The PDK used here is IHP SG13G2 with a modified .lib file: the timing, capacitance and power values were changed, while the .lef, .gds and wire RC files are unchanged. All results below are for the modified .lib, and differ from what the original PDK gives.

$ cat src/rtl/bias_seq_ctrl.sv
// Purpose: power-up sequencer and trim controller for the IO-ring bandgap/bias cell.
// Latency: all outputs registered; the cell valid flag is qualified through a 2-flop synchronizer (3 edges to READY_O).
// Backpressure: none; TRIM_LOAD_I outside OFF/READY (or lost to a valid drop) is dropped without ack and must be re-issued.
//
// Ports:
//   CLK_I, RST_I             clock, synchronous active-high reset
//   ENABLE_I, VBIAS_REQ_I    level requests: power the cell / drive VBIAS
//   TRIM_*_CFG_I, TRIM_LOAD_I  trim values from config, single-cycle trim update request
//   BG_VALID_N_I             asynchronous active-low valid flag from the cell
//   EN_O, BG_STARTUP_O, EN_VBIAS_O, TRIM_*_O   cell control pins
//   READY_O, FAULT_O, TRIM_ACK_O, STATE_O, RETRY_CNT_O  status back to the config block
module bias_seq_ctrl #(
  parameter int STARTUP_CYC = 16,
  parameter int SETTLE_CYC  = 256,
  parameter int TIMEOUT_CYC = 1024,
  parameter int MAX_RETRY   = 3,
  parameter int CNT_W       = 12
) (
  input  logic       CLK_I,
  input  logic       RST_I,
  input  logic       ENABLE_I,
  input  logic       VBIAS_REQ_I,
  input  logic [3:0] TRIM_BIAS_CFG_I,
  input  logic [4:0] TRIM_CURV_CFG_I,
  input  logic [4:0] TRIM_VBG_CFG_I,
  input  logic       TRIM_LOAD_I,
  input  logic       BG_VALID_N_I,
  output logic       EN_O,
  output logic       BG_STARTUP_O,
  output logic       EN_VBIAS_O,
  output logic [3:0] TRIM_BIAS_O,
  output logic [4:0] TRIM_CURV_O,
  output logic [4:0] TRIM_VBG_O,
  output logic       READY_O,
  output logic       FAULT_O,
  output logic       TRIM_ACK_O,
  output logic [2:0] STATE_O,
  output logic [1:0] RETRY_CNT_O
);

  typedef enum logic [2:0] {
    ST_OFF     = 3'd0,
    ST_STARTUP = 3'd1,
    ST_SETTLE  = 3'd2,
    ST_CHECK   = 3'd3,
    ST_READY   = 3'd4,
    ST_FAULT   = 3'd6
  } stateT;

  // Terminal counts: a phase of N cycles ends on the cycle the counter reads N-1.
  localparam logic [CNT_W-1:0] STARTUP_LAST = CNT_W'(STARTUP_CYC - 1);
  localparam logic [CNT_W-1:0] SETTLE_LAST  = CNT_W'(SETTLE_CYC - 1);
  localparam logic [CNT_W-1:0] TIMEOUT_LAST = CNT_W'(TIMEOUT_CYC - 1);
  localparam logic [CNT_W-1:0] CNT_MAX      = {CNT_W{1'b1}};
  localparam logic [CNT_W-1:0] CNT_ONE      = CNT_W'(1);
  // Valid is only trusted in CHECK once both synchronizer stages hold samples
  // taken after CHECK was entered; the flag can glitch while trims change.
  // TIMEOUT_CYC should therefore be at least 3.
  localparam logic [CNT_W-1:0] QUAL_CNT     = CNT_W'(2);
  localparam logic [1:0]       RETRY_LIMIT  = 2'(MAX_RETRY);

  stateT            stateQ;
  stateT            stateD;
  logic [CNT_W-1:0] cntQ;
  logic [1:0]       retryQ;
  logic [1:0]       retryD;
  logic             vnMeta;
  logic             vnS;

  logic [3:0]       trimBiasQ;
  logic [4:0]       trimCurvQ;
  logic [4:0]       trimVbgQ;

  logic             enQ;
  logic             startupQ;
  logic             enVbiasQ;
  logic             readyQ;
  logic             faultQ;
  logic             ackQ;

  logic             latchTrim;
  logic             clearTrim;
  logic             ackD;
  logic             failAttempt;
  logic             enD;
  logic             startupD;
  logic             enVbiasD;
  logic             readyD;
  logic             faultD;

  // Next-state logic. ENABLE_I low overrides everything else.
  always_comb begin
    stateD      = stateQ;
    retryD      = retryQ;
    latchTrim   = 1'b0;
    clearTrim   = 1'b0;
    ackD        = 1'b0;
    failAttempt = 1'b0;

    if (!ENABLE_I) begin
      stateD = ST_OFF;
      retryD = 2'd0;
      if (stateQ == ST_OFF) begin
        if (TRIM_LOAD_I) begin
          latchTrim = 1'b1;
          ackD      = 1'b1;
        end
      end else begin
        // Leaving an active session: every output, trims included, returns to 0.
        clearTrim = 1'b1;
      end
    end else begin
      case (stateQ)
        ST_OFF: begin
          latchTrim = 1'b1;
          ackD      = TRIM_LOAD_I;
          retryD    = 2'd0;
          stateD    = ST_STARTUP;
        end
        ST_STARTUP: begin
          if (cntQ == STARTUP_LAST) stateD = ST_SETTLE;
        end
        ST_SETTLE: begin
          if (cntQ == SETTLE_LAST) stateD = ST_CHECK;
        end
        ST_CHECK: begin
          if (!vnS && (cntQ >= QUAL_CNT)) begin
            stateD = ST_READY;
          end else if (cntQ == TIMEOUT_LAST) begin
            failAttempt = 1'b1;
          end
        end
        ST_READY: begin
          // Loss of valid takes precedence over a coincident trim request.
          if (vnS) begin
            failAttempt = 1'b1;
          end else if (TRIM_LOAD_I) begin
            latchTrim = 1'b1;
            ackD      = 1'b1;
            stateD    = ST_SETTLE;
          end
        end
        ST_FAULT: begin
          stateD = ST_FAULT;
        end
        default: begin
          stateD = ST_OFF;
        end
      endcase

      if (failAttempt) begin
        if (retryQ < RETRY_LIMIT) begin
          retryD = retryQ + 2'd1;
          stateD = ST_STARTUP;
        end else begin
          stateD = ST_FAULT;
        end
      end
    end
  end

  // Output decode from the next state so pins change on the same edge as the state.
  always_comb begin
    enD      = (stateD == ST_STARTUP) || (stateD == ST_SETTLE) ||
               (stateD == ST_CHECK)   || (stateD == ST_READY);
    startupD = (stateD == ST_STARTUP);
    readyD   = (stateD == ST_READY);
    enVbiasD = readyD && VBIAS_REQ_I;
    faultD   = (stateD == ST_FAULT);
  end

  always_ff @(posedge CLK_I) begin
    if (RST_I) begin
      vnMeta    <= 1'b1;
      vnS       <= 1'b1;
      stateQ    <= ST_OFF;
      cntQ      <= '0;
      retryQ    <= 2'd0;
      trimBiasQ <= 4'd0;
      trimCurvQ <= 5'd0;
      trimVbgQ  <= 5'd0;
      enQ       <= 1'b0;
      startupQ  <= 1'b0;
      enVbiasQ  <= 1'b0;
      readyQ    <= 1'b0;
      faultQ    <= 1'b0;
      ackQ      <= 1'b0;
    end else begin
      vnMeta <= BG_VALID_N_I;
      vnS    <= vnMeta;
      stateQ <= stateD;
      retryQ <= retryD;

      // Restart timing on every state change; saturate rather than wrap.
      if (!ENABLE_I || (stateD != stateQ)) begin
        cntQ <= '0;
      end else if (cntQ != CNT_MAX) begin
        cntQ <= cntQ + CNT_ONE;
      end

      if (clearTrim) begin
        trimBiasQ <= 4'd0;
        trimCurvQ <= 5'd0;
        trimVbgQ  <= 5'd0;
      end else if (latchTrim) begin
        trimBiasQ <= TRIM_BIAS_CFG_I;
        trimCurvQ <= TRIM_CURV_CFG_I;
        trimVbgQ  <= TRIM_VBG_CFG_I;
      end

      enQ      <= enD;
      startupQ <= startupD;
      enVbiasQ <= enVbiasD;
      readyQ   <= readyD;
      faultQ   <= faultD;
      ackQ     <= ackD;
    end
  end

  assign EN_O         = enQ;
  assign BG_STARTUP_O = startupQ;
  assign EN_VBIAS_O   = enVbiasQ;
  assign READY_O      = readyQ;
  assign FAULT_O      = faultQ;
  assign TRIM_ACK_O   = ackQ;
  assign TRIM_BIAS_O  = trimBiasQ;
  assign TRIM_CURV_O  = trimCurvQ;
  assign TRIM_VBG_O   = trimVbgQ;
  assign STATE_O      = stateQ;
  assign RETRY_CNT_O  = retryQ;

  // VBIAS must never be driven from an unqualified bandgap.
  assert property (@(posedge CLK_I) EN_VBIAS_O |-> READY_O);
  assert property (@(posedge CLK_I) disable iff (RST_I) RETRY_CNT_O <= RETRY_LIMIT);

endmodule

$ cat config.mk
export PLATFORM = ihp-sg13g2
export DESIGN_NAME = bias_seq_ctrl
export DESIGN_NICKNAME = d
export VERILOG_FILES = /design/src/rtl/bias_seq_ctrl.sv
export SDC_FILE = /design/constraint.sdc
export NUM_CORES = 1
export LEC_CHECK = 0
export ABC_AREA = 1
export BUFFER_PORTS_ARGS = -buffer_cell sg13g2_buf_4
export CORE_MARGIN = 20
export CORE_UTILIZATION = 40
export DETAILED_ROUTE_END_ITERATION = 8
export GPL_ROUTABILITY_DRIVEN = 0
export HOLD_SLACK_MARGIN = 0.12
export LIB_FILES = /design/modified/sg13g2_stdcell_typ_1p20V_25C.lib
export PLACE_DENSITY = 0.64
export SETUP_SLACK_MARGIN = 0.15
export SLEW_MARGIN = 40
export SYNTH_ARGS = -nofsm -noshare
export SYNTH_HDL_FRONTEND = slang
export SYNTH_SLANG_ARGS = --single-unit
$ cat constraint.sdc
create_clock -name CLK_I -period 1.8 [get_ports CLK_I]
set_clock_uncertainty 0.15 [all_clocks]
set_input_delay 0.36 -clock CLK_I [delete_from_list [all_inputs] [get_ports CLK_I]]
set_output_delay 0.36 -clock CLK_I [all_outputs]
set_load 0.1 [all_outputs]
$ cat ihp-sg13g2_excerpts/config.mk
# Some lines of ihp-sg13g2/config.mk
# A value set with ?= is a default, which the design's own settings replace.
export DONT_USE_CELLS += \
sg13g2_lgcp_1 \
sg13g2_sighold \
sg13g2_slgcp_1 \
sg13g2_dfrbp_2
export MIN_ROUTING_LAYER    ?= Metal2
export MAX_ROUTING_LAYER    ?= Metal5
$ cat ihp-sg13g2_excerpts/tech.lef
# Some lines of ihp-sg13g2/lef/sg13g2_tech.lef
LAYER Metal1
  TYPE ROUTING ;
  DIRECTION HORIZONTAL ;
  PITCH 0.42 ;
  WIDTH 0.16 ;
END Metal1
LAYER Metal2
  TYPE ROUTING ;
  DIRECTION VERTICAL ;
  PITCH 0.48 ;
  WIDTH 0.20 ;
END Metal2
LAYER Metal3
  TYPE ROUTING ;
  DIRECTION HORIZONTAL ;
  PITCH 0.42 ;
  WIDTH 0.20 ;
END Metal3
LAYER Metal4
  TYPE ROUTING ;
  DIRECTION VERTICAL ;
  PITCH 0.48 ;
  WIDTH 0.20 ;
END Metal4
LAYER Metal5
  TYPE ROUTING ;
  DIRECTION HORIZONTAL ;
  PITCH 0.42 ;
  WIDTH 0.20 ;
END Metal5
# Some lines of ihp-sg13g2/lef/sg13g2_stdcell.lef
SITE CoreSite
  CLASS CORE ;
  SIZE 0.48 BY 3.78 ;
END CoreSite
$ cat ihp-sg13g2_excerpts/setRC.tcl
# Some lines of ihp-sg13g2/setRC.tcl
# kohm/um and pF/um, for estimates until the routed wires are extracted.
set_layer_rc -layer Metal2 -resistance 2.53519E-03 -capacitance 1.69121E-04
set_layer_rc -layer Metal3 -resistance 1.54329E-03 -capacitance 1.82832E-04
set_layer_rc -layer Metal4 -resistance 6.31424E-04 -capacitance 1.66454E-04
set_layer_rc -layer Metal5 -resistance 6.84051E-04 -capacitance 8.57431E-05
set_wire_rc -signal -resistance 2.07259E-03 -capacitance 1.73072E-04
set_wire_rc -clock -resistance 2.48603E-03 -capacitance 1.44812E-04
$ cat ihp-sg13g2_excerpts/modified/cells.lib
/* modified .lib: these are not the original PDK's values */
/* An excerpt, not the whole library; the values are the modified ones that the flow read. It holds,
   for a selection of cell families, the type with the most total area after synthesis. It also
   covers part of the worst setup path after synthesis. Some of that path's arcs have their delay
   table, with only the index points near the path's slews and loads. Of an arc's conditions, only
   those that set its delay on the path are kept. Further tables are examples, with their first few
   index points only. Everything else is left out. */
/* /design/modified/sg13g2_stdcell_typ_1p20V_25C.lib (modified) */
library (sg13g2_stdcell_typ_1p20V_25C) {
  delay_model : table_lookup;
  capacitive_load_unit (1,pf);
  leakage_power_unit : "1pW";
  time_unit : "1ns";
  voltage_unit : "1V";
  input_threshold_pct_fall : 50;
  input_threshold_pct_rise : 50;
  nom_voltage : 1.2;
  output_threshold_pct_fall : 50;
  output_threshold_pct_rise : 50;
  slew_lower_threshold_pct_fall : 20;
  slew_lower_threshold_pct_rise : 20;
  slew_upper_threshold_pct_fall : 80;
  slew_upper_threshold_pct_rise : 80;
  power_lut_template (POWER_7x7ds1) {
    variable_1 : input_transition_time;
    variable_2 : total_output_net_capacitance;
  }
  lu_table_template (TIMING_DELAY_7x7ds1) {
    variable_1 : input_net_transition;
    variable_2 : total_output_net_capacitance;
  }
  power_lut_template (passive_POWER_7x1ds1) {
    variable_1 : input_transition_time;
  }
  cell (sg13g2_a21oi_1) {
    area : 9.072;
    cell_leakage_power : 97.3055;
    pin (Y) {
      direction : "output";
      function : "!((A1*A2)+B1)";
    }
    pin (A1) {
      direction : "input";
      capacitance : 0.00313448;
    }
    pin (A2) {
      direction : "input";
      capacitance : 0.00317147;
    }
    pin (B1) {
      direction : "input";
      capacitance : 0.00299342;
    }
  }
  cell (sg13g2_a22oi_1) {
    area : 10.8486;
    pin (Y) {
      direction : "output";
      function : "!((A1*A2)+(B1*B2))";
      timing () {
        related_pin : "B2";
        timing_sense : negative_unate;
        timing_type : combinational;
        when : "(A1 * !A2)";
        cell_rise (TIMING_DELAY_7x7ds1) {
          index_1 ("0.0186, 0.0966");
          index_2 ("0.001, 0.0234");
          values ( \
            "0.0488768, 0.181292", \
            "0.0767183, 0.216653" \
          );
        }
      }
    }
    pin (A1) {
      direction : "input";
      capacitance : 0.00322775;
    }
    pin (A2) {
      direction : "input";
      capacitance : 0.00321952;
    }
    pin (B1) {
      direction : "input";
      capacitance : 0.00315938;
    }
    pin (B2) {
      direction : "input";
      capacitance : 0.00313601;
    }
  }
  cell (sg13g2_and2_1) {
    area : 9.072;
    cell_leakage_power : 107.336;
    pin (X) {
      direction : "output";
      function : "(A*B)";
      timing () {
        related_pin : "A";
        timing_sense : positive_unate;
        timing_type : combinational;
        cell_rise (TIMING_DELAY_7x7ds1) {
          index_1 ("0.0186, 0.0966, 0.174");
          index_2 ("0.001, 0.0234, 0.039");
          values ( \
            "0.0775681, 0.158046, 0.209178", \
            "0.11523, 0.196847, 0.24789", \
            "0.139945, 0.222528, 0.273836" \
          );
        }
      }
    }
    pin (A) {
      direction : "input";
      capacitance : 0.00269511;
    }
    pin (B) {
      direction : "input";
      capacitance : 0.00268829;
    }
  }
  cell (sg13g2_buf_1) {
    area : 7.2576;
    cell_leakage_power : 88.2536;
    pin (X) {
      direction : "output";
      function : "A";
    }
    pin (A) {
      direction : "input";
      capacitance : 0.00294241;
    }
  }
  cell (sg13g2_buf_4) {
    area : 14.5152;
    pin (X) {
      direction : "output";
      function : "A";
      timing () {
        related_pin : "A";
        timing_sense : positive_unate;
        timing_type : combinational;
        cell_fall (TIMING_DELAY_7x7ds1) {
          index_1 ("0.0186, 0.0966, 0.174");
          index_2 ("0.001, 0.0936");
          values ( \
            "0.046209, 0.093718", \
            "0.0738854, 0.122141", \
            "0.0921485, 0.141948" \
          );
        }
      }
    }
    pin (A) {
      direction : "input";
      capacitance : 0.00481279;
    }
  }
  cell (sg13g2_dfrbpq_1) {
    area : 48.9888;
    cell_leakage_power : 510.516;
    pin (Q) {
      direction : "output";
      function : "IQ";
      timing () {
        related_pin : "CLK";
        timing_sense : non_unate;
        timing_type : rising_edge;
        cell_rise (TIMING_DELAY_7x7ds1) {
          index_1 ("0.0186, 0.0966");
          index_2 ("0.0648, 0.108, 0.18");
          values ( \
            "0.380518, 0.515601, 0.740671", \
            "0.42335, 0.558522, 0.783735" \
          );
        }
      }
    }
    pin (CLK) {
      direction : "input";
      capacitance : 0.00409913;
      internal_power () {
        rise_power (passive_POWER_7x1ds1) {
          index_1 ("0.0186, 0.0966, 0.174");
          values ( \
            "0.00773276, 0.00746235, 0.00748083" \
          );
        }
      }
    }
    pin (D) {
      direction : "input";
      capacitance : 0.00210104;
    }
    pin (RESET_B) {
      direction : "input";
      capacitance : 0.00752826;
    }
    ff (IQ,IQN) {
      clear : "RESET_B'";
      clocked_on : "CLK";
      next_state : "D";
    }
  }
  cell (sg13g2_inv_1) {
    area : 5.4432;
    cell_leakage_power : 32.1316;
    pin (Y) {
      direction : "output";
      function : "!(A)";
      timing () {
        related_pin : "A";
        timing_sense : negative_unate;
        timing_type : combinational;
        cell_fall (TIMING_DELAY_7x7ds1) {
          index_1 ("0.3294, 0.6408, 1.263");
          index_2 ("0.001, 0.0234, 0.039, 0.0648");
          values ( \
            "0.0639681, 0.20284, 0.259958, 0.33725", \
            "0.0825663, 0.278092, 0.355484, 0.457674", \
            "0.10692, 0.382434, 0.493138, 0.633677" \
          );
        }
      }
    }
    pin (A) {
      direction : "input";
      capacitance : 0.0031542;
    }
  }
  cell (sg13g2_nand2_1) {
    area : 7.2576;
    cell_leakage_power : 38.1854;
    pin (Y) {
      direction : "output";
      function : "!(A*B)";
      internal_power () {
        related_pin : "B";
        rise_power (POWER_7x7ds1) {
          index_1 ("0.0186, 0.0966");
          index_2 ("0.001, 0.0234, 0.039");
          values ( \
            "0.00161125, 0.00173311, 0.00171273", \
            "0.00148524, 0.00162067, 0.00162496" \
          );
        }
      }
    }
    pin (A) {
      direction : "input";
      capacitance : 0.00363627;
    }
    pin (B) {
      direction : "input";
      capacitance : 0.00375243;
    }
  }
  cell (sg13g2_nand2_2) {
    area : 10.8864;
    pin (Y) {
      direction : "output";
      function : "!(A*B)";
      timing () {
        related_pin : "A";
        timing_sense : negative_unate;
        timing_type : combinational;
        cell_fall (TIMING_DELAY_7x7ds1) {
          index_1 ("0.0186, 0.0966");
          index_2 ("0.001, 0.0468, 0.078");
          values ( \
            "0.0272038, 0.125917, 0.191085", \
            "0.0476909, 0.166487, 0.232447" \
          );
        }
      }
    }
    pin (A) {
      direction : "input";
      capacitance : 0.00704544;
    }
    pin (B) {
      direction : "input";
      capacitance : 0.00719854;
    }
  }
  cell (sg13g2_nor2_1) {
    area : 7.2576;
    cell_leakage_power : 69.6557;
    pin (Y) {
      direction : "output";
      function : "!(A+B)";
      internal_power () {
        related_pin : "B";
        rise_power (POWER_7x7ds1) {
          index_1 ("0.0186, 0.0966, 0.174");
          index_2 ("0.001, 0.0234");
          values ( \
            "0.00208262, 0.00247215", \
            "0.00200484, 0.002236", \
            "0.00214851, 0.00221537" \
          );
        }
      }
    }
    pin (A) {
      direction : "input";
      capacitance : 0.00322312;
    }
    pin (B) {
      direction : "input";
      capacitance : 0.0030942;
    }
  }
  cell (sg13g2_nor2b_2) {
    area : 12.7008;
    pin (Y) {
      direction : "output";
      function : "!(A+!B_N)";
      timing () {
        related_pin : "B_N";
        timing_sense : positive_unate;
        timing_type : combinational;
        cell_rise (TIMING_DELAY_7x7ds1) {
          index_1 ("0.0186, 0.0966, 0.174, 0.3294");
          index_2 ("0.001, 0.0468");
          values ( \
            "0.0738439, 0.201143", \
            "0.109589, 0.236999", \
            "0.13332, 0.261476", \
            "0.168162, 0.297821" \
          );
        }
      }
    }
    pin (A) {
      direction : "input";
      capacitance : 0.00601195;
    }
    pin (B_N) {
      direction : "input";
      capacitance : 0.0028413;
    }
  }
  cell (sg13g2_o21ai_1) {
    area : 9.072;
    cell_leakage_power : 111.443;
    pin (Y) {
      direction : "output";
      function : "!((A1+A2)*B1)";
      timing () {
        related_pin : "A1";
        timing_sense : negative_unate;
        timing_type : combinational;
        cell_rise (TIMING_DELAY_7x7ds1) {
          index_1 ("0.0186, 0.0966, 0.174");
          index_2 ("0.001, 0.0234");
          values ( \
            "0.0775361, 0.259407", \
            "0.110604, 0.296997", \
            "0.132105, 0.329167" \
          );
        }
      }
    }
    pin (A1) {
      direction : "input";
      capacitance : 0.00492246;
    }
    pin (A2) {
      direction : "input";
      capacitance : 0.00487728;
    }
    pin (B1) {
      direction : "input";
      capacitance : 0.00468606;
    }
  }
  cell (sg13g2_tiehi) {
    area : 7.2576;
    cell_leakage_power : 30.1944;
    pin (L_HI) {
      direction : "output";
      function : "1";
    }
  }
  cell (sg13g2_xnor2_1) {
    area : 14.5152;
    cell_leakage_power : 161.657;
    pin (Y) {
      direction : "output";
      function : "!(A^B)";
      timing () {
        related_pin : "A";
        timing_sense : non_unate;
        timing_type : combinational;
        cell_rise (TIMING_DELAY_7x7ds1) {
          index_1 ("0.0186, 0.0966, 0.174");
          index_2 ("0.001, 0.0234, 0.039");
          values ( \
            "0.0451488, 0.154724, 0.229368", \
            "0.0680084, 0.181424, 0.25637", \
            "0.0822092, 0.204485, 0.280078" \
          );
        }
      }
    }
    pin (A) {
      direction : "input";
      capacitance : 0.00764563;
    }
    pin (B) {
      direction : "input";
      capacitance : 0.0069201;
    }
  }
}
The following results are with the modified .lib, not the original.
; ---- Yosys cells after proc, flatten, opt, wreduce, memory -nomap -nowiden
; Index checks and enable logic that the tools add are counted.
[word_totals]
elab_cells = 72
n_memories = 0
regBits = 39
latchBits = 0
rom_bits = 0
output_inout_bits = 25
ram_bits = 0
[op_classes]
eq_ne = 15
n_mul = 0
n_div = 0
mux = 26
addsub = 2
n_lt_le_gt_ge = 2
shift = 0
n_reduce_logical = 12
bitwise_logic = 1
[op_table]
columns = cell, count
row1 = two-way mux 3 bit, 8
row2 = one-hot mux 3 bit (6 select lines), 1
row3 = "adder 12 x 1 -> 12 bit, second input constant", 1
row4 = "== test 12 x 10 -> 1 bit, second input constant", 1
row5 = "== test 12 x 4 -> 1 bit, second input constant", 1
row6 = "== test 12 x 8 -> 1 bit, second input constant", 1
row7 = "== test 3 x 2 -> 1 bit, second input constant", 4
row8 = "== test 3 bit, second input constant", 4
row9 = "greater-or-equal comparator 12 x 2 -> 1 bit, second input constant", 1
row10 = "inequality test 12 bit, second input constant", 1
row11 = two-way mux 1 bit, 11
row12 = "== test 3 x 1 -> 1 bit, second input constant", 2
row13 = two-way mux 2 bit, 3
row14 = one-hot mux 1 bit (2 select lines), 3
row15 = OR reduction 2 bit, 3
row16 = logical OR 1 bit, 4
row17 = logical NOT 3 bit, 1
row18 = inequality test 3 bit, 1
row19 = "adder 2 x 1 -> 2 bit, second input constant", 1
row20 = logical AND 1 bit, 2
row21 = logical NOT 1 bit, 2
row22 = "< comparator 2 bit, second input constant", 1
row23 = inverter 1 bit, 1

; ---- Longest topological paths before layout
[depth]
word_depth = 11
depth_mapped = 15
ltp_nobuf = 14

; ---- Least setup slack after synthesis
; OpenSTA, ideal clock, no wires.
[synth_path]
path_kind = reg-to-reg
start = register stateQ[0], in the netlist STATE_O[0]
end = register cntQ[0]
path_buffers = 1
stages_incl_launch_ff = 13
setup_slack_ns = -0.220
setup_ns = 0.137
arrival_ns = 1.733
path_cell_list = dfrbpq_1 inv_1 nor3_1 nor2b_2 nand2_1 a22oi_1 nor2_1 nor2b_1 nor2_1 nor2_1 nand2_2 buf_4 nor2b_1
[synth_between]
elab_chain_len = 8
word_cells_on_any_way = 19
[synth_lines]
columns = element, line
row1 = "start, declared", 62  ; stateT stateQ;
row2 = "start signal, assigned", 191  ; stateQ <= stateD;
row3 = "== test 3 bit, or another cell as far along", 113  ; case (stateQ)
row4 = one-hot mux 1 bit (2 select lines) or two-way mux 3 bit (tied branches), "113, 135"
row5 = two-way mux 1 bit or one-hot mux 3 bit (6 select lines) (tied branches), "100, 113"
row6 = two-way mux 3 bit, 151  ; if (failAttempt) begin
row7 = two-way mux 3 bit, 100  ; if (!ENABLE_I) begin
row8 = inequality test 3 bit (*), 195  ; if (!ENABLE_I || (stateD != stateQ)) begin
row9 = logical OR 1 bit (*), 195
row10 = OR reduction 2 bit (no line) (*), n/a
row11 = "end signal, assigned", 198  ; cntQ <= cntQ + CNT_ONE;
row12 = "end, declared", 64  ; logic [CNT_W-1:0] cntQ;
; Every way passes the cells marked *; elsewhere a longest branch is shown, timed or not. The select of a mux whose other input is x is not followed.
; A chain may end at the register's enable or synchronous reset.

; ---- Worst setup path after layout
[layout_path]
start = register cntQ[3]
end = register cntQ[9]
[layout_between]
elab_chain_len = 10
word_cells_on_any_way = 20
[layout_lines]
columns = element, line
row1 = greater-or-equal comparator 12 x 2 -> 1 bit or == test 12 x 10 -> 1 bit (tied branches), "127, 129"
row2 = logical AND 1 bit or two-way mux 1 bit (tied branches), "127, 129"
row3 = two-way mux 1 bit, 127  ; if (!vnS && (cntQ >= QUAL_CNT)) begin
row4 = one-hot mux 1 bit (2 select lines), 113
row5 = two-way mux 1 bit, 100
row6 = two-way mux 3 bit, 151
row7 = two-way mux 3 bit, 100
row8 = inequality test 3 bit, 195
row9 = logical OR 1 bit, 195
row10 = OR reduction 2 bit (no line), n/a
; Several ways; a longest one is shown, not always the timed one. The select of a mux whose other input is x is not followed.

; ---- Use of the excerpt's cells after synthesis
[synth_cells_by_type]
columns = lib_cell, count, area_um2
row1 = dfrbpq_1, 39, 1910.6
row2 = nor2_1, 33, 239.5
row3 = nand2_1, 25, 181.4
row4 = a21oi_1, 19, 172.4
row5 = inv_1, 31, 168.7
row6 = o21ai_1, 15, 136.1
row7 = xnor2_1, 5, 72.6
row8 = nand2_2, 4, 43.5
row9 = buf_1, 4, 29.0
row10 = nor2b_2, 2, 25.4
row11 = a22oi_1, 2, 21.7
row12 = and2_1, 2, 18.1
row13 = buf_4, 1, 14.5
row14 = tiehi, 1, 7.3
row15 = other types (11), 50, 480.8
row16 = all cells, 233, 3521.7

; ---- Worst setup path after synthesis, arc by arc
; OpenSTA, ideal clock, no wires.
[synth_launch]
path_kind = reg-to-reg
launch_clk_at_ns = 0.0000
[synth_arcs]
columns = lib_cell, pins, edges, in_slew_ns, output_load_pF, cell_delay_ns, t_out_ns
row1 = dfrbpq_1, CLK to Q, rise to rise, 0.0000, 0.1088, 0.5078, 0.5078
row2 = inv_1, A to Y, rise to fall, 0.5034, 0.0238, 0.2464, 0.7542
row3 = nor3_1, B to Y, fall to rise, 0.1808, 0.0056, 0.1481, 0.9024
row4 = nor2b_2, B_N to Y, rise to rise, 0.1334, 0.0100, 0.1461, 1.0485
row5 = nand2_1, A to Y, rise to fall, 0.0590, 0.0066, 0.0668, 1.1152
row6 = a22oi_1, B2 to Y, fall to rise, 0.0556, 0.0219, 0.1889, 1.3041
row7 = nor2_1, B to Y, rise to fall, 0.2445, 0.0060, 0.0820, 1.3861
row8 = nor2b_1, A to Y, fall to rise, 0.0607, 0.0032, 0.0576, 1.4436
row9 = nor2_1, B to Y, rise to fall, 0.0501, 0.0030, 0.0339, 1.4775
row10 = nor2_1, B to Y, fall to rise, 0.0350, 0.0072, 0.0728, 1.5503
row11 = nand2_2, A to Y, rise to fall, 0.0800, 0.0106, 0.0674, 1.6177
row12 = buf_4, A to X, fall to fall, 0.0528, 0.0302, 0.0734, 1.6912
row13 = nor2b_1, A to Y, fall to rise, 0.0286, 0.0021, 0.0421, 1.7333
[synth_path_end]
arrival_ns = 1.7333
required_ns = 1.5134
setup_slack_ns = -0.2199

The following results are with the modified .lib, not the original.
==> impl_metrics.tcl <==
set metrics [dict create \
    grt_pass1_vias 1737 \
    area_growth_pct 44.6 \
    share_of_post_route_cells_with_drive_strength_above_1_pct 29.0 \
    critPathRequiredTime_ns 1.70 \
    post_synth_main_area_contributors "dfrbpq_1 54%, nor2_1 6.8%, nand2_1 5.2%" \
    io_buffer_count 44 \
    synthXorXnorAreaFrac_pct 2.47 \
    finalWirelength_um 6870 \
    postSynthRegisterBits 39 \
    cts.sinks 39 \
    grt_setup_unrepaired "true" \
    gr-usage-all-layers_pct 5.26 \
    max_cap_violations 0 \
    simple_gate_share_of_the_synthesized_area_pct 27.7 \
    grt_first_pass_wirelength_um 10200 \
    dr.first_iter.drc_count 101 \
    grt_max_degree 9 \
    hold-worst-slack_ns 0.152 \
    clk_root_buffer_cell "buf_4" \
    most_frequent_cell_on_the_critical_path "buf_1" \
    maxSlewViolCount 0 \
    initial_utilization_pct 41.5 \
    synth_top_area_share_pct 54.3 \
    placement.cell_area_sq_mm 0.00453 \
    grt_overflow_total 0 \
    dr_wl_metal4_um 228 \
    synthesis.area_sq_mm 0.00352 \
    finish.instance_area_sq_mm 0.00509 \
    hold_end "vnS" \
    synth_compound_area_share_pct 9.37 \
    worst_hold_startpoint "vnMeta" \
    drv_fanout 0 \
    cts_tree "built" \
    ff_to_ff_setup_slack_ns 0.15 \
    worstSetupEndpointType "flip-flop" \
    cts_made_buffers 9 \
    final_antenna_net_count 0 \
    worstRegToRegCells 15 \
    worst_r2r_endpoint "cntQ[9]" \
    die_h_um 134 \
    antenna_found_initial 0 \
    hold_violations 0 \
    dr_total_vias 1805 \
    cpMaxStageDelayCell "dfrbpq_2" \
    yosys-mux-area-fraction_pct 0 \
    filler_cell_count 469 \
    placementRows 24 \
    design.core.area_sq_mm 0.00849 \
    timing.final.crit_share_pct 91.6 \
    hold_crit_path_type "flip-flop to flip-flop" \
    path_cells "nand2_2 -> nor2_2 -> and2_2 -> nand2_2 -> nor2_2 -> nand3_1 -> nor2_2 -> buf_1 -> buf_1 -> buf_1 -> buf_1 -> buf_1 -> buf_2 -> o21ai_1 -> nor2b_2" \
    design.final.nets 391 \
    cp-start-kind "flip-flop" \
    min_period_ns 1.65 \
    setup_viol_count_final 0 \
    timing.critical_path.buf_inv 6 \
    final_cell_mix "56 x buf_4, 51 x buf_1, 39 x tiehi" \
    via_per_inst 4.80 \
    p_leak_uw 0.146 \
    drt-pass1-iter-count 4 \
    antenna_cells 0 \
    layoutNonFillerInstCount 376 \
    detail_route.wirelength.metal2_um 3650 \
    arrival_ns 1.55 \
    fmax_mhz 606 \
    yosys_warnings 1 \
    die-width_um 134 \
    die_area_sq_mm 0.0179 \
    detailedPlacementHpwl_um 4900 \
    postSynthCellCount 233 \
    start_of_the_worst_register_to_register_path "cntQ[3]" \
    main_combinational_cell_family_by_area_after_synthesis "simple AND/OR/NAND/NOR gates" \
    final_core_density_pct 60.0 \
    clk_pin_slew_ns 0.04 \
    pwr_density_cell_mw_per_mm2 322 \
    floorplan.tapcells 0 \
    timing.critical_path.max_delay_family "simple AND/OR/NAND/NOR gates" \
    cts_hold_repair.buffers 0 \
    yosys.cell_types.count 25 \
    power.ir.vdd_worst_uv 3680 \
    status "finished clean" \
    critical_path_peak_fanout 3 \
    wl_metal3_um 2990 \
    ys_seq_area_share_pct 54.3 \
    worst_skew_late_latency_ns 0.18 \
    routedWlPerCell_um 18.3 \
    avgSynthCellArea_sq_um 15.1 \
    critical-path-max-stage-delay_ns 0.23 \
    synth_area_leader_cell "dfrbpq_1" \
    number_of_i_o_pins 45 \
    clockBufferDepth 2 \
    cts.htree.levels 3 \
    dp_cells 323 \
    mostFrequentLayoutCell "buf_4" \
    max_slew_margin_pct 86.6 \
    detail_route.drc_violations 0 \
    min_path_cells 1 \
    max_slew.worst_pin.slew_ns 0.337 \
    fin_tns_setup_ns 0 \
    critPathKind "flip-flop to flip-flop" \
]
synth_stat cells, drive strengths merged:
| cell | number |
|---|---|
| a21oi | 19 |
| a22oi | 2 |
| and2 | 3 |
| buf | 5 |
| dfrbpq | 39 |
| inv | 31 |
| nand2 | 29 |
| nand2b | 4 |
| nand3 | 7 |
| nand3b | 1 |
| nand4 | 1 |
| nor2 | 36 |
| nor2b | 21 |
| nor3 | 12 |
| nor4 | 1 |
| o21ai | 15 |
| tiehi | 1 |
| xnor2 | 5 |
| xor2 | 1 |
worst register-to-register path: stages, from the launching register on:
cell	delay [ns]
dfrbpq_2	0.23
nand2_2	0.07
nor2_2	0.09
and2_2	0.16
nand2_2	0.06
nor2_2	0.08
nand3_1	0.11
nor2_2	0.11
buf_1	0.07
buf_1	0.05
buf_1	0.04
buf_1	0.05
buf_1	0.05
buf_2	0.05
o21ai_1	0.07
nor2b_2	0.09
stage by stage:
stage               power, uW  setup slack (ns)
global route             1700            0.0409
finish                   1640             0.151
CTS                      1660             0.156
floorplan                1020             0.136
global placement         1110            0.0529
detailed placement       1110           0.00343
power by group:
part	total (uW)	internal, uW	switching, uW
clock network	536	279	257
logic	244	76.5	167
registers	858	845	13.2
total	1640	1200	438
registers in the layout, summed over array words and instances (netlist names):
signal,flops
READY_O,1
TRIM_BIAS_O,4
vnS,1
TRIM_ACK_O,1
STATE_O,3
vnMeta,1
RETRY_CNT_O,2
TRIM_VBG_O,5
EN_VBIAS_O,1
EN_O,1
cntQ,12
BG_STARTUP_O,1
TRIM_CURV_O,5
FAULT_O,1
worst max-delay path by stage:
stage,start,end,slack (ns),cells past startpoint
after global placement,cntQ[7],cntQ[7],0.05,13
after global routing,cntQ[3],cntQ[7],0.04,13
final,cntQ[3],cntQ[9],0.15,15
after floorplan,STATE_O[0],cntQ[0],0.14,12
after CTS,cntQ[1],cntQ[8],0.16,12
after detailed placement,cntQ[7],cntQ[1],0.003,13
routing by layer:
layer | part of all wire (%) | global-route usage (%) | up-vias
Metal1 | - | - | 1009
Metal2 | 53 | 13.2 | 759
Metal3 | 44 | 8.43 | 37
Metal4 | 3.3 | 0 | 0
Metal5 | 0 | 0 | -
cell type report:
type | instances | area, sq um | area share (%)
multi-input cells | 157 | 1490 | 29.2
clock buffers | 16 | 189 | 3.71
flip-flops and latches | 39 | 1930 | 38.0
tie cells | 39 | 283 | 5.56
repair buffers | 94 | 1020 | 20.1
inverters | 31 | 178 | 3.49
cell families after synthesis:
kind of cell    after synthesis
buf+inv                      36
flops                        39
simple gates                115
compound gates               36
other cells                   1
xor+xnor                      6
timing repair:
| action | in CTS | in global routing |
|---|---|---|
| gates resized for setup | 11 | 24 |
| setup endpoints to repair | 13 | 14 |
| pin swaps | 5 | 14 |
| setup buffers | 11 | 26 |
| cloned | 0 | 0 |
Power figures use the tool's default switching activity.
